<file path="src/rtl/wm_neighbourhood_fetch.sv">
// Causal 2x2 neighbourhood fetch for the watermark insertion stage.
// A single-row line buffer supplies the upper/upper-left pixels; border pixels carry no symbol.
module wm_neighbourhood_fetch #(
  parameter int IMG_WIDTH  = 4,
  parameter int IMG_HEIGHT = 3,
  parameter int WM_LEN     = 4
) (
  input  logic       clk,
  input  logic       rst,
  input  logic [7:0] pix_data,
  input  logic       pix_valid,
  input  logic       pix_sof,
  output logic       pix_ready,
  input  logic [1:0] wm_sym,
  input  logic       wm_valid,
  output logic       wm_ready,
  output logic [7:0] Data1,
  output logic [7:0] Data2,
  output logic [7:0] Data3,
  output logic [7:0] Data4,
  output logic [1:0] WM_data,
  output logic       start,
  output logic       frame_done
);

  localparam int CW  = (IMG_WIDTH  > 1) ? $clog2(IMG_WIDTH)  : 1;
  localparam int RW  = (IMG_HEIGHT > 1) ? $clog2(IMG_HEIGHT) : 1;
  localparam int WCW = $clog2(WM_LEN + 1);

  typedef enum logic [0:0] {IDLE = 1'b0, RUN = 1'b1} state_t;

  state_t         state_q, state_d;
  logic [RW-1:0]  row_q, row_d;
  logic [CW-1:0]  col_q, col_d;
  logic [WCW-1:0] wm_cnt_q, wm_cnt_d;
  logic [7:0]     left_q, left_d, ul_q, ul_d;
  logic [7:0]     d1_q, d1_d, d2_q, d2_d, d3_q, d3_d, d4_q, d4_d;
  logic [1:0]     wm_q, wm_d;
  logic           start_q, start_d, fd_q, fd_d;
  logic [7:0]     line_buf_q [IMG_WIDTH];

  logic           sof_s, interior_s, need_wm_s, accept_s, process_s, last_s;
  logic [RW-1:0]  cur_row_s;
  logic [CW-1:0]  cur_col_s;
  logic [WCW-1:0] cur_cnt_s;

  // An accepted sof forces position (0,0) and a fresh symbol count for this very pixel.
  assign sof_s      = pix_valid & pix_sof;
  assign cur_row_s  = sof_s ? {RW{1'b0}}  : row_q;
  assign cur_col_s  = sof_s ? {CW{1'b0}}  : col_q;
  assign cur_cnt_s  = sof_s ? {WCW{1'b0}} : wm_cnt_q;
  assign interior_s = (cur_row_s != {RW{1'b0}}) & (cur_col_s != {CW{1'b0}});
  assign need_wm_s  = interior_s & (cur_cnt_s < WCW'(WM_LEN));
  assign pix_ready  = ~need_wm_s | wm_valid;
  assign wm_ready   = pix_valid & pix_ready & need_wm_s;
  assign accept_s   = pix_valid & pix_ready;
  assign process_s  = accept_s & ((state_q == RUN) | sof_s);
  assign last_s     = (cur_row_s == RW'(IMG_HEIGHT - 1)) & (cur_col_s == CW'(IMG_WIDTH - 1));

  always_comb begin
    state_d  = state_q;
    row_d    = row_q;
    col_d    = col_q;
    wm_cnt_d = wm_cnt_q;
    left_d   = left_q;
    ul_d     = ul_q;
    d1_d     = d1_q;
    d2_d     = d2_q;
    d3_d     = d3_q;
    d4_d     = d4_q;
    wm_d     = wm_q;
    start_d  = 1'b0;
    fd_d     = 1'b0;
    if (process_s) begin
      d1_d     = pix_data;
      d2_d     = interior_s ? left_q : 8'h00;
      d3_d     = interior_s ? ul_q : 8'h00;
      d4_d     = interior_s ? line_buf_q[cur_col_s] : 8'h00;
      // Illegal symbol 11 is consumed but embeds nothing.
      wm_d     = (need_wm_s && (wm_sym != 2'b11)) ? wm_sym : 2'b00;
      start_d  = 1'b1;
      fd_d     = last_s;
      left_d   = pix_data;
      ul_d     = line_buf_q[cur_col_s];
      wm_cnt_d = need_wm_s ? (cur_cnt_s + WCW'(1)) : cur_cnt_s;
      if (last_s) begin
        state_d  = IDLE;
        row_d    = {RW{1'b0}};
        col_d    = {CW{1'b0}};
        wm_cnt_d = {WCW{1'b0}};
      end else if (cur_col_s == CW'(IMG_WIDTH - 1)) begin
        state_d = RUN;
        col_d   = {CW{1'b0}};
        row_d   = cur_row_s + RW'(1);
      end else begin
        state_d = RUN;
        col_d   = cur_col_s + CW'(1);
        row_d   = cur_row_s;
      end
    end else begin
      start_d = 1'b0;
    end
  end

  always_ff @(posedge clk) begin
    if (rst) begin
      state_q  <= IDLE;
      row_q    <= {RW{1'b0}};
      col_q    <= {CW{1'b0}};
      wm_cnt_q <= {WCW{1'b0}};
      left_q   <= 8'h00;
      ul_q     <= 8'h00;
      d1_q     <= 8'h00;
      d2_q     <= 8'h00;
      d3_q     <= 8'h00;
      d4_q     <= 8'h00;
      wm_q     <= 2'b00;
      start_q  <= 1'b0;
      fd_q     <= 1'b0;
    end else begin
      state_q  <= state_d;
      row_q    <= row_d;
      col_q    <= col_d;
      wm_cnt_q <= wm_cnt_d;
      left_q   <= left_d;
      ul_q     <= ul_d;
      d1_q     <= d1_d;
      d2_q     <= d2_d;
      d3_q     <= d3_d;
      d4_q     <= d4_d;
      wm_q     <= wm_d;
      start_q  <= start_d;
      fd_q     <= fd_d;
    end
  end

  // Line buffer holds the previous row; contents need no reset.
  always_ff @(posedge clk) begin
    if (!rst && process_s) begin
      line_buf_q[cur_col_s] <= pix_data;
    end
  end

  assign Data1      = d1_q;
  assign Data2      = d2_q;
  assign Data3      = d3_q;
  assign Data4      = d4_q;
  assign WM_data    = wm_q;
  assign start      = start_q;
  assign frame_done = fd_q;

endmodule

</file>
<file path="config.mk">
export PLATFORM = asap7
export DESIGN_NAME = wm_neighbourhood_fetch
export DESIGN_NICKNAME = d
export VERILOG_FILES = /design/src/rtl/wm_neighbourhood_fetch.sv
export SDC_FILE = /design/constraint.sdc
export NUM_CORES = 1
export LEC_CHECK = 0
export BUFFER_PORTS_ARGS = -buffer_cell BUFx3_ASAP7_75t_R
export CAP_MARGIN = 20
export CORE_MARGIN = 1.5
export CORE_UTILIZATION = 50
export CORNER = BC
export DETAILED_ROUTE_END_ITERATION = 7
export GPL_TIMING_DRIVEN = 0
export PLACE_DENSITY = 0.81
export SYNTH_ARGS = -nofsm -noshare
export SYNTH_HDL_FRONTEND = slang
export SYNTH_SLANG_ARGS = --single-unit
</file>
<file path="constraint.sdc">
# times in ps, capacitances in fF
create_clock -name clk -period 350 [get_ports clk]
set_input_delay 105 -clock clk [delete_from_list [all_inputs] [get_ports clk]]
set_output_delay 105 -clock clk [all_outputs]
set_load 2 [all_outputs]
</file>
<file path="asap7_excerpts/config.mk">
# Some lines of asap7/config.mk
# A value set with ?= is a default, which the design's own settings replace.
export DONT_USE_CELLS          = *x1p*_ASAP7* *xp*_ASAP7*
export DONT_USE_CELLS          += SDF* ICG*
export MIN_ROUTING_LAYER       ?= M2
export MIN_CLK_ROUTING_LAYER   ?= M4
export MAX_ROUTING_LAYER       ?= M7
</file>
<file path="asap7_excerpts/tech.lef">
# Some lines of asap7/lef/asap7_tech_1x_201209.lef
LAYER M2
  TYPE ROUTING ;
  DIRECTION HORIZONTAL ;
  WIDTH 0.018 ;
  PITCH 0.045 0.036 ;
END M2
LAYER M3
  TYPE ROUTING ;
  DIRECTION VERTICAL ;
  PITCH 0.036 ;
  WIDTH 0.018 ;
END M3
LAYER M4
  TYPE ROUTING ;
  DIRECTION HORIZONTAL ;
  PITCH 0.048 ;
  WIDTH 0.024 ;
END M4
LAYER M5
  TYPE ROUTING ;
  DIRECTION VERTICAL ;
  PITCH 0.048 ;
  WIDTH 0.024 ;
END M5
LAYER M6
  TYPE ROUTING ;
  DIRECTION HORIZONTAL ;
  PITCH 0.064 ;
  WIDTH 0.032 ;
END M6
LAYER M7
  TYPE ROUTING ;
  DIRECTION VERTICAL ;
  PITCH 0.064 ;
  WIDTH 0.032 ;
  TYPE ROUTING ;
  DIRECTION VERTICAL ;
END M7
# Some lines of asap7/lef/asap7sc7p5t_28_R_1x_220121a.lef
SITE asap7sc7p5t
  CLASS CORE ;
  SIZE 0.054 BY 0.270 ;
END asap7sc7p5t
</file>
<file path="asap7_excerpts/setRC.tcl">
# Some lines of asap7/setRC.tcl
# Resistance in kohm and capacitance in fF, per um of wire. Final timing uses extracted values instead.
set_layer_rc -layer M2 -resistance 4.62311E-02 -capacitance 1.84542E-01
set_layer_rc -layer M3 -resistance 3.63251E-02 -capacitance 1.53955E-01
set_layer_rc -layer M4 -resistance 2.03083E-02 -capacitance 1.89434E-01
set_layer_rc -layer M5 -resistance 1.93005E-02 -capacitance 1.71593E-01
set_layer_rc -layer M6 -resistance 1.18619E-02 -capacitance 1.76146E-01
set_layer_rc -layer M7 -resistance 1.25311E-02 -capacitance 1.47030E-01
set_wire_rc -signal -resistance 3.23151E-02 -capacitance 1.73323E-01
set_wire_rc -clock -resistance 5.13971E-02 -capacitance 1.44549E-01
</file>
<file path="asap7_excerpts/cells.lib">
/* An excerpt, not the whole library; the values are those that the flow read. Cells: for some kinds
   of gate, the type with the most total area after synthesis of run 1. Some cells of the worst
   setup path after synthesis of run 1 are included. Some of that path's arcs have their delay
   table, with only the index points near the path's slews and loads. Of an arc's conditions, only
   those that set its delay on the path are kept. Further tables are examples, with their first few
   index points only. All files have the units and conditions of the first. Other cells, attributes
   and tables are omitted. */
/* asap7/lib/NLDM/asap7sc7p5t_AO_RVT_FF_nldm_211120.lib.gz */
library (asap7sc7p5t_AO_RVT_FF_nldm_211120) {
  delay_model : table_lookup;
  capacitive_load_unit (1,ff);
  leakage_power_unit : "1pW";
  time_unit : "1ps";
  voltage_unit : "1V";
  nom_temperature : 0;
  nom_voltage : 0.77;
  operating_conditions (PVT_0P77V_0C) {
    process : 1;
    temperature : 0;
    voltage : 0.77;
  }
  lu_table_template (delay_template_7x7_x1) {
    variable_1 : input_net_transition;
    variable_2 : total_output_net_capacitance;
  }
  power_lut_template (power_template_7x7_x1) {
    variable_1 : input_transition_time;
    variable_2 : total_output_net_capacitance;
  }
  cell (AO32x1_ASAP7_75t_R) {
    area : 0.11664;
    leakage_power () {
      value : 81.0493;
    }
    pin (Y) {
      direction : output;
      function : "(A1 * A2 * A3) + (B1 * B2)";
      internal_power () {
        related_pin : "B2";
        when : "(!A1 * !A2 * !A3 * B1)";
        rise_power (power_template_7x7_x1) {
          index_1 ("5, 10, 20");
          index_2 ("0.72, 1.44, 2.88");
          values ( \
            "0.130127, 0.134861, 0.140233", \
            "0.126424, 0.130827, 0.136158", \
            "0.122802, 0.124407, 0.130467" \
          );
        }
      }
    }
    pin (A1) {
      direction : input;
      capacitance : 0.555933;
    }
    pin (A2) {
      direction : input;
      capacitance : 0.469737;
    }
    pin (A3) {
      direction : input;
      capacitance : 0.517448;
    }
    pin (B1) {
      direction : input;
      capacitance : 0.485909;
    }
    pin (B2) {
      direction : input;
      capacitance : 0.443089;
    }
  }
  cell (AOI22x1_ASAP7_75t_R) {
    area : 0.1458;
    pin (Y) {
      direction : output;
      function : "(!A1 * !B1) + (!A1 * !B2) + (!A2 * !B1) + (!A2 * !B2)";
      timing () {
        related_pin : "B2";
        timing_sense : negative_unate;
        timing_type : combinational;
        when : "(!A1 * A2 * B1)";
        cell_rise (delay_template_7x7_x1) {
          index_1 ("5, 10, 20");
          index_2 ("0.72, 1.44, 2.88");
          values ( \
            "8.82353, 10.7459, 14.4873", \
            "9.95373, 11.8858, 15.6784", \
            "11.7373, 13.9748, 17.9978" \
          );
        }
      }
    }
    pin (A1) {
      direction : input;
      capacitance : 1.19891;
    }
    pin (A2) {
      direction : input;
      capacitance : 1.33496;
    }
    pin (B1) {
      direction : input;
      capacitance : 1.10319;
    }
    pin (B2) {
      direction : input;
      capacitance : 1.24856;
    }
  }
}
/* asap7/lib/NLDM/asap7sc7p5t_INVBUF_RVT_FF_nldm_220122.lib.gz */
library (asap7sc7p5t_INVBUF_RVT_FF_nldm_211120) {
  lu_table_template (delay_template_7x7_x1) {
    variable_1 : input_net_transition;
    variable_2 : total_output_net_capacitance;
  }
  cell (BUFx6f_ASAP7_75t_R) {
    area : 0.1458;
    pin (Y) {
      direction : output;
      function : "A";
      timing () {
        related_pin : "A";
        timing_sense : positive_unate;
        timing_type : combinational;
        cell_fall (delay_template_7x7_x1) {
          index_1 ("5, 10");
          index_2 ("5.76, 11.52, 23.04");
          values ( \
            "13.293, 16.0337, 20.8956", \
            "14.9841, 17.745, 22.5971" \
          );
        }
      }
    }
    pin (A) {
      direction : input;
      capacitance : 1.33316;
    }
  }
  cell (INVx1_ASAP7_75t_R) {
    area : 0.04374;
    leakage_power () {
      value : 32.6162;
    }
    pin (Y) {
      direction : output;
      function : "!A";
    }
    pin (A) {
      direction : input;
      capacitance : 0.683716;
    }
  }
  cell (INVx2_ASAP7_75t_R) {
    area : 0.05832;
    pin (Y) {
      direction : output;
      function : "!A";
      timing () {
        related_pin : "A";
        timing_sense : negative_unate;
        timing_type : combinational;
        cell_fall (delay_template_7x7_x1) {
          index_1 ("10, 20, 40");
          index_2 ("1.44, 2.88");
          values ( \
            "5.5889, 7.70026", \
            "7.02784, 9.84565", \
            "8.81972, 12.6278" \
          );
        }
      }
    }
    pin (A) {
      direction : input;
      capacitance : 1.32045;
    }
  }
}
/* asap7/lib/NLDM/asap7sc7p5t_SIMPLE_RVT_FF_nldm_211120.lib.gz */
library (asap7sc7p5t_SIMPLE_RVT_FF_nldm_250407) {
  lu_table_template (delay_template_7x7) {
    variable_1 : input_net_transition;
    variable_2 : total_output_net_capacitance;
  }
  cell (AND4x1_ASAP7_75t_R) {
    area : 0.10206;
    cell_leakage_power : 60.849;
    leakage_power () {
      value : 60.849;
    }
    pin (Y) {
      direction : output;
      function : "(A * B * C * D)";
    }
    pin (A) {
      direction : input;
      capacitance : 0.65759;
    }
    pin (B) {
      direction : input;
      capacitance : 0.613859;
    }
    pin (C) {
      direction : input;
      capacitance : 0.612111;
    }
    pin (D) {
      direction : input;
      capacitance : 0.630056;
    }
  }
  cell (AND4x2_ASAP7_75t_R) {
    area : 0.11664;
    pin (Y) {
      direction : output;
      function : "(A * B * C * D)";
      timing () {
        related_pin : "C";
        timing_sense : positive_unate;
        timing_type : combinational;
        cell_rise (delay_template_7x7) {
          index_1 ("20, 40, 80");
          index_2 ("2.88, 5.76, 11.52");
          values ( \
            "31.4812, 36.802, 45.783", \
            "34.1187, 39.4937, 48.5091", \
            "38.3055, 43.7249, 52.9051" \
          );
        }
      }
    }
    pin (A) {
      direction : input;
      capacitance : 0.656848;
    }
    pin (B) {
      direction : input;
      capacitance : 0.613642;
    }
    pin (C) {
      direction : input;
      capacitance : 0.611367;
    }
    pin (D) {
      direction : input;
      capacitance : 0.629098;
    }
  }
}
/* asap7/lib/NLDM/asap7sc7p5t_SEQ_RVT_FF_nldm_220123.lib */
library (asap7sc7p5t_SEQ_RVT_FF_nldm_220123) {
  power_lut_template (passive_power_template_7x1) {
    variable_1 : input_transition_time;
  }
  cell (DFFHQNx1_ASAP7_75t_R) {
    area : 0.2916;
    leakage_power () {
      value : 150.698;
    }
    pin (QN) {
      direction : output;
      function : "IQN";
    }
    pin (CLK) {
      direction : input;
      capacitance : 0.52201;
      internal_power () {
        when : "(!D * !QN)";
        fall_power (passive_power_template_7x1) {
          index_1 ("5, 10");
          values ( \
            "0.729938, 0.724046" \
          );
        }
      }
    }
    pin (D) {
      direction : input;
      capacitance : 0.62135;
    }
    ff (IQN,IQNN) {
      clocked_on : "CLK";
      next_state : "!D";
    }
  }
}
</file>
### The excerpt's cells in the synthesized netlist of run 1

Cells by type:

| cell | number | area (µm²) |
|---|---|---|
| DFFHQNx1 | 84 | 24.494 |
| AO32x1 | 53 | 6.182 |
| INVx1 | 66 | 2.887 |
| AND4x1 | 26 | 2.654 |
| BUFx6f | 2 | 0.292 |
| AOI22x1 | 1 | 0.146 |
| AND4x2 | 1 | 0.117 |
| INVx2 | 1 | 0.058 |
| types not in the excerpt (26) | 145 | 15.149 |
| all cells | 379 | 51.978 |

### Slew, load and delay along the worst setup path after synthesis of run 1

No wires, ideal clock.

| launch | value |
|---|---|
| kind | input -> output |
| arrival at the input port | 105.0 ps |

Arcs:

| cell | pins | edges | input slew (ps) | output load (fF) | cell delay (ps) |
|---|---|---|---|---|---|
| BUFx6f | A -> Y | fall -> fall | 0.0 | 7.44 | 12.4 |
| AOI22x1 | B2 -> Y | fall -> rise | 9.7 | 2.40 | 14.3 |
| AND4x2 | C -> Y | rise -> rise | 25.5 | 3.69 | 33.7 |
| INVx2 | A -> Y | rise -> fall | 19.1 | 1.80 | 7.6 |
| BUFx3 | A -> Y | fall -> fall | 8.9 | 7.06 | 18.9 |
| BUFx4f | A -> Y | fall -> fall | 14.8 | 6.91 | 18.9 |

| end of the path | value |
|---|---|
| data arrival time | 210.8 ps |
| data required time | 245.0 ps |
| setup slack | 34.2 ps |

==> metrics.yaml, run 1 <==
route:
  m4WireLength_um: 99
  postRouteAntennaNets: 0
  wl_m2_um: 387
  dr.max_layer_used: "M5"
  drcViolationCount: 0
  drtIter0Drc: 96
  drt_pre_antenna_iters: 5
  wire_per_inst_um: 2.035
  wl_um: 1058
  m3_length_um: 531
  num_vias: 3826
  vias_per_cell: 7.358
synth:
  synth.most_common_cell: "DFFHQNx1"
  synth_top_area_frac: 0.4712
  synth_commonest_cells: "84 x DFFHQNx1, 66 x INVx1, 53 x AO32x1"
  seq_area_frac_synth: 0.4712
  ys_warn_count: 1
  syn_inst: 379
  synthDistinctLibCells: 34
  async_reset_ff_frac: 0
  syn-cell-area_um2: 51.98
  syn-mean-instance-area_um2: 0.1371
  ys_ff_latch: 84
  syn-num-nets: 394
  synth_top_cell_by_area: "DFFHQNx1"
  synth_area_leaders: "DFFHQNx1 47%, AO32x1 12%, AOI21x1 9.4%, INVx1 5.6%, AND4x1 5.1%"
  ys.flop_type: "DFFHQNx1"
floorplan:
  fp-row-count: 37
  pin_count: 53
  die_area_um2: 174.1
  die_w_um: 13.20
  design.core.area_um2: 101.4
  die_y_um: 13.20
  initial_utilization: 0.5125
setup_path:
  crit_type: "input port to output pin"
  critPathArrivalTime_ps: 238
  reg2regPathDepth: 8
  cp.required_ps: 245
  cp-end-kind: "output pin"
  setup.worst_path.start_class: "input port"
  cp_max_fo: 10
timing:
  worst_slew_pin_slew_ps: 84.95
  finalSetupViolCount: 0
  hold_viol: 0
  max_slew_margin: 0.7345
  clock_skew_ps: 5.492
  holdWs_ps: 37.59
  period_needed_ps: 342.9
  setup_slack_ps: 7.116
  tns_ps: 0
  rsz0062_at_grt: "false"
  period_share: 0.9797
  finalMaxSlewViolations: 0
  max_freq_ghz: 2.916
power_and_ir_drop:
  irDropWorstVdd_uv: 5078
  leakagePower_uw: 0.03896
  p_per_area_mw_per_mm2: 12770
clocking:
  clkSinkCount: 84
  numCtsBuffers: 9
  ctsRootBufferMaster: "BUFx2"
  h-tree-depth: 3
  cts_hold_buf: 0
  clk_latency_ps: 51
  clockBufferDepth: 2
  clkTransAtPathRegs_ps: 33
  cts_setup_buffers: 0
  post_cts_resized: 0
  cts_tree: "built"
layout:
  num_antenna_cells: 0
  drive_gt1_frac: 0.2668
  ff_latch_area_um2: 24.49
  fin_area_um2: 60.55
  fin_cells: 520
  fin_nets: 456
  n_fill_cell: 482
  syn2layout_area_growth_pct: 16.49
  multiInputGateArea_um2: 21.46
global_route:
  grt_pass1_vias: 3459
  grt_max_degree: 17
  grt.total_usage: 0.07445
  grt-ovfl-total: 0
  grt_pass1_wl_um: 1707
place:
  dp_cells: 504
  placed_area_um2: 58.60
  routabilityCongestion: 0.5535
  post-dp-hpwl_um: 833.7
  io_buffers: 51
  pre_cts_ws_ps: 8.759
worst_hold_path:
  holdCritPathClass: "flip-flop to flip-flop"
  worstHoldPathCells: 1
outcome:
  status: "finished clean"
flow_run:
  maxCapViolCount: 0
==> cell type report <==
type                    count  share of cell area
clock buffers              10             0.01806
clock inverters             6             0.01421
well taps                  74             0.03564
repair buffers             51             0.07368
multi-input cells         196              0.3544
plain buffers              32             0.05081
inverters                  67             0.04864
flip-flops and latches     84              0.4045
==> registers in the layout, summed over array words and instances, names as in the netlist <==
signal / count
Data2: 8
wm_cnt_q: 3
state_q: 1
Data1: 8
row_q: 2
col_q: 2
start: 1
line_buf_q: 32
frame_done: 1
Data4: 8
ul_q: 8
WM_data: 2
Data3: 8
==> routing by layer <==
| metal | vias to the layer above | track usage |
|---|---|---|
| M1 | 1477 | - |
| M2 | 2057 | 0.1650 |
| M3 | 254 | 0.1499 |
| M4 | 38 | 0.01591 |
| M5 | 0 | 0.03131 |
| M6 | 0 | 0 |
| M7 | - | 0 |
==> placed cells by master (no fill, tap or decap), types with 2 or more instances in the layout <==
cell       n
AO32x1    53
BUFx12f    2
OR5x1      2
BUFx2     28
INVx1     66
BUFx4f     3
AO21x1     4
AND2x2     7
INVx5      2
AND4x1    26
OA211x2    2
NAND2x1   28
BUFx3     57
BUFx6f     2
AO33x2     2
AND3x1    12
INVx6      2
DFFHQNx1  84
AO22x1     3
AOI21x1   42
==> worst max-delay path: stages <==
cell and delay [ps]:
BUFx6f 13, AOI22x1 16, AND4x2 35, INVx2 8
BUFx3 21, BUFx4f 20, BUFx3 16
==> worst paths after layout <==
| check | from | endpoint | slack, ps |
|---|---|---|---|
| worst max-delay path | pix_sof | pix_ready | 7 |
| worst min-delay path | line_buf_q[3][4] | line_buf_q[3][4] | 38 |
| worst max register to register | col_q[0] | line_buf_q[2][7] | 148 |
| worst min register to register | line_buf_q[3][4] | line_buf_q[3][4] | 38 |
==> cells by family (layout without fill, tap and decap cells) <==
| logic type | count (synthesis) | after routing | synth area share |
|---|---|---|---|
| AO/OA/AOI/OAI | 111 | 111 | 0.2539 |
| buffers and inverters | 99 | 166 | 0.1158 |
| flip-flops | 84 | 84 | 0.4712 |
| AND/OR/NAND/NOR | 84 | 84 | 0.1560 |
| XOR/XNOR | 1 | 1 | 0.003086 |
==> through the flow <==
step                      power [µW]    util
after floorplan                528.9       -
after global placement         549.0  0.5778
after detailed placement       551.1  0.5778
after CTS                      775.2  0.5970
after global routing           794.9  0.5970
final                          773.4  0.5970
==> report_power, final <==
group | internal, µW | switching [µW] | total [µW]
Clock | 89.8 | 147 | 236
Sequential | 411 | 24.8 | 435
Combinational | 45.9 | 55.5 | 101
Note: power is estimated with default switching activity, not from simulation.
==> inputs of run 2 (changes only) <==
--- a/config.mk
+++ b/config.mk
@@ -12,7 +12,7 @@
 export CORNER = BC
 export DETAILED_ROUTE_END_ITERATION = 7
 export GPL_TIMING_DRIVEN = 0
-export PLACE_DENSITY = 0.81
+export PLACE_DENSITY = 0.84
 export SYNTH_ARGS = -nofsm -noshare
 export SYNTH_HDL_FRONTEND = slang
 export SYNTH_SLANG_ARGS = --single-unit
==> constraint.sdc (replaced) <==
# times in ps, capacitances in fF
create_clock -name clk -period 310 [get_ports clk]
set_input_delay 93 -clock clk [delete_from_list [all_inputs] [get_ports clk]]
set_output_delay 93 -clock clk [all_outputs]
set_load 0.5 [all_outputs]
==> metrics.yaml, run 2 (synthesized netlist as in run 1, its figures left out) <==
layout:
  largest_register_ffs: 32  # unchanged
  final_cell_mix: "84 x DFFHQNx1, 66 x INVx1, 62 x BUFx3, 53 x AO32x1, 42 x AOI21x1"
  drive_gt1_frac: 0.2717  # +0.004899
  top_register: "line_buf_q"
  syn2layout_area_growth_pct: 18.01
  fin_nets: 459  # +0.66%
  fin_cells: 523  # +0.58%
  num_antenna_cells: 0  # unchanged
  final_common_cell: "DFFHQNx1"
  n_fill_cell: 456  # -5.4%
timing:
  period_needed_ps: 299.8
  period_share: 0.9671
  max_slew_margin: 0.7341  # about the same
  finalMaxSlewViolations: 0  # unchanged
  finalSetupViolCount: 0  # unchanged
  rsz0062_at_grt: "false"
  worst_slew_pin_slew_ps: 85.10  # +0.1500 ps
  max_freq_ghz: 3.336
  tns_ps: 0  # unchanged
  hold_viol: 0  # unchanged
  clock_skew_ps: 6.225  # +0.7332 ps
  holdWs_ps: 37.47  # -0.1217 ps
route:
  drt_pre_antenna_iters: 4  # -1
  postRouteAntennaNets: 0  # unchanged
  num_vias: 3823  # -0.078%
  drcViolationCount: 0  # unchanged
  vias_per_cell: 7.310  # -0.65%
  wire_per_inst_um: 2.046  # +0.55%
  wl_um: 1070  # +1.1%
  drtIter0Drc: 55  # -43%
clocking:
  clkTransAtPathRegs_ps: 32  # about the same
  ctsRootBufferMaster: "BUFx2"
  numCtsBuffers: 9  # unchanged
  clkSinkCount: 84  # unchanged
  clk_latency_ps: 51  # about the same
  cts_hold_buf: 0  # unchanged
  clockBufferDepth: 2  # unchanged
  cts_tree: "built"
  h-tree-depth: 3  # unchanged
floorplan:
  die_w_um: 13.20  # unchanged
  initial_utilization: 0.5125  # unchanged
  design.core.area_um2: 101.4  # unchanged
  fp-row-count: 37  # unchanged
  die_y_um: 13.20  # unchanged
  die_area_um2: 174.1  # unchanged
  pin_count: 53  # unchanged
worst_hold_path:
  hold_end: "line_buf_q[3][4]"
  holdCritPathClass: "flip-flop to flip-flop"
  hold_start: "line_buf_q[3][4]"
  worstHoldPathCells: 1  # unchanged
power_and_ir_drop:
  power_uw: 913.9  # +18%
  leakagePower_uw: 0.03972  # +2.0%
  p_per_area_mw_per_mm2: 14900  # +17%
  irDropWorstVdd_uv: 6960  # +37%
setup_path:
  cp-end-kind: "output pin"
  reg2regPathDepth: 7  # -1
  r2r_end: "Data3[1]"
  cp.required_ps: 217  # -28 ps
  crit_type: "input port to output pin"
  cp_max_fo: 19  # +9
  timing.rr.start: "col_q[0]"
  rrSetupSlack_ps: 101  # -47 ps
  critPathArrivalTime_ps: 207  # -31 ps
  setup.worst_path.start_class: "input port"
place:
  io_buffers: 51  # unchanged
  routabilityCongestion: 0.5578  # +0.78%
  post-dp-hpwl_um: 823  # -1.3%
  dp_cells: 504  # unchanged
outcome:
  status: "finished clean"
global_route:
  grt_pass1_wl_um: 1757  # +2.9%
  grt-ovfl-total: 0  # unchanged
  grt_pass1_vias: 3555  # +2.8%
  grt_max_degree: 17  # unchanged
  grt.total_usage: 0.07620  # +0.001747
flow_run:
  maxCapViolCount: 0  # unchanged
[run 2: layer usage]
layer	vias to the layer above	wire length (µm)	track usage
M4	33	115	0.01591
M3	296	530	0.1568
M6	0	0	0
M7	-	0	0
M2	2011	387	0.1701
M1	1483	-	-
M5	0	37	0.02670
[run 2: worst max path at each step]
stage / depth (start not counted) / to / slack (ps) / from
6_report: 6 / pix_ready / 10 / pix_sof
5_1_grt: 6 / pix_ready / 4 / col_q[0]
3_3_place_gp: 7 / pix_ready / -4 / pix_sof
4_1_cts: 7 / pix_ready / 0.8 / pix_sof
3_5_place_dp: 7 / pix_ready / -5 / pix_sof
2_1_floorplan: 6 / pix_ready / 19 / pix_sof
[run 2: power breakdown]
group | total [µW] | switching, µW | leakage [µW] | internal, µW
combinational | 114 | 62.2 | 0.0252 | 52.2
sequential | 492 | 28.3 | 0.0128 | 464
clock | 308 | 166 | 0.00174 | 142
[run 2: cell type report]
| type | instances | area, µm² | area share |
|---|---|---|---|
| plain buffers | 31 | 2.974 | 0.04849 |
| clock buffers | 11 | 1.531 | 0.02496 |
| clock inverters | 5 | 0.9623 | 0.01569 |
| inverters | 67 | 2.945 | 0.04802 |
| multi-input cells | 196 | 21.46 | 0.3499 |
| flip-flops and latches | 84 | 24.49 | 0.3993 |
| well taps | 74 | 2.158 | 0.03518 |
| repair buffers | 55 | 4.811 | 0.07844 |
[run 2: per-stage QoR]
stage                 util  cell area (µm²)  setup slack (ps)
CTS                 0.6060            61.45            0.7566
floorplan                -            51.98             19.22
global route        0.6048            61.34             4.186
finish              0.6048            61.34             10.20
global placement    0.5778            58.60            -4.496
detailed placement  0.5778            58.60            -4.671
[run 2: timing repair]
action	in CTS	in global routing
setup buffers	4	0
endpoints found under the setup margin	1	1
resized for setup	1	0
hold endpoints to repair	0	0
pin swaps	1	0
[run 2: worst max-delay path, cell delays in order]
cell	delay, ps
BUFx6f	13
AOI22x1	17
AND4x2	32
INVx2	7
BUFx3	25
BUFx3	19
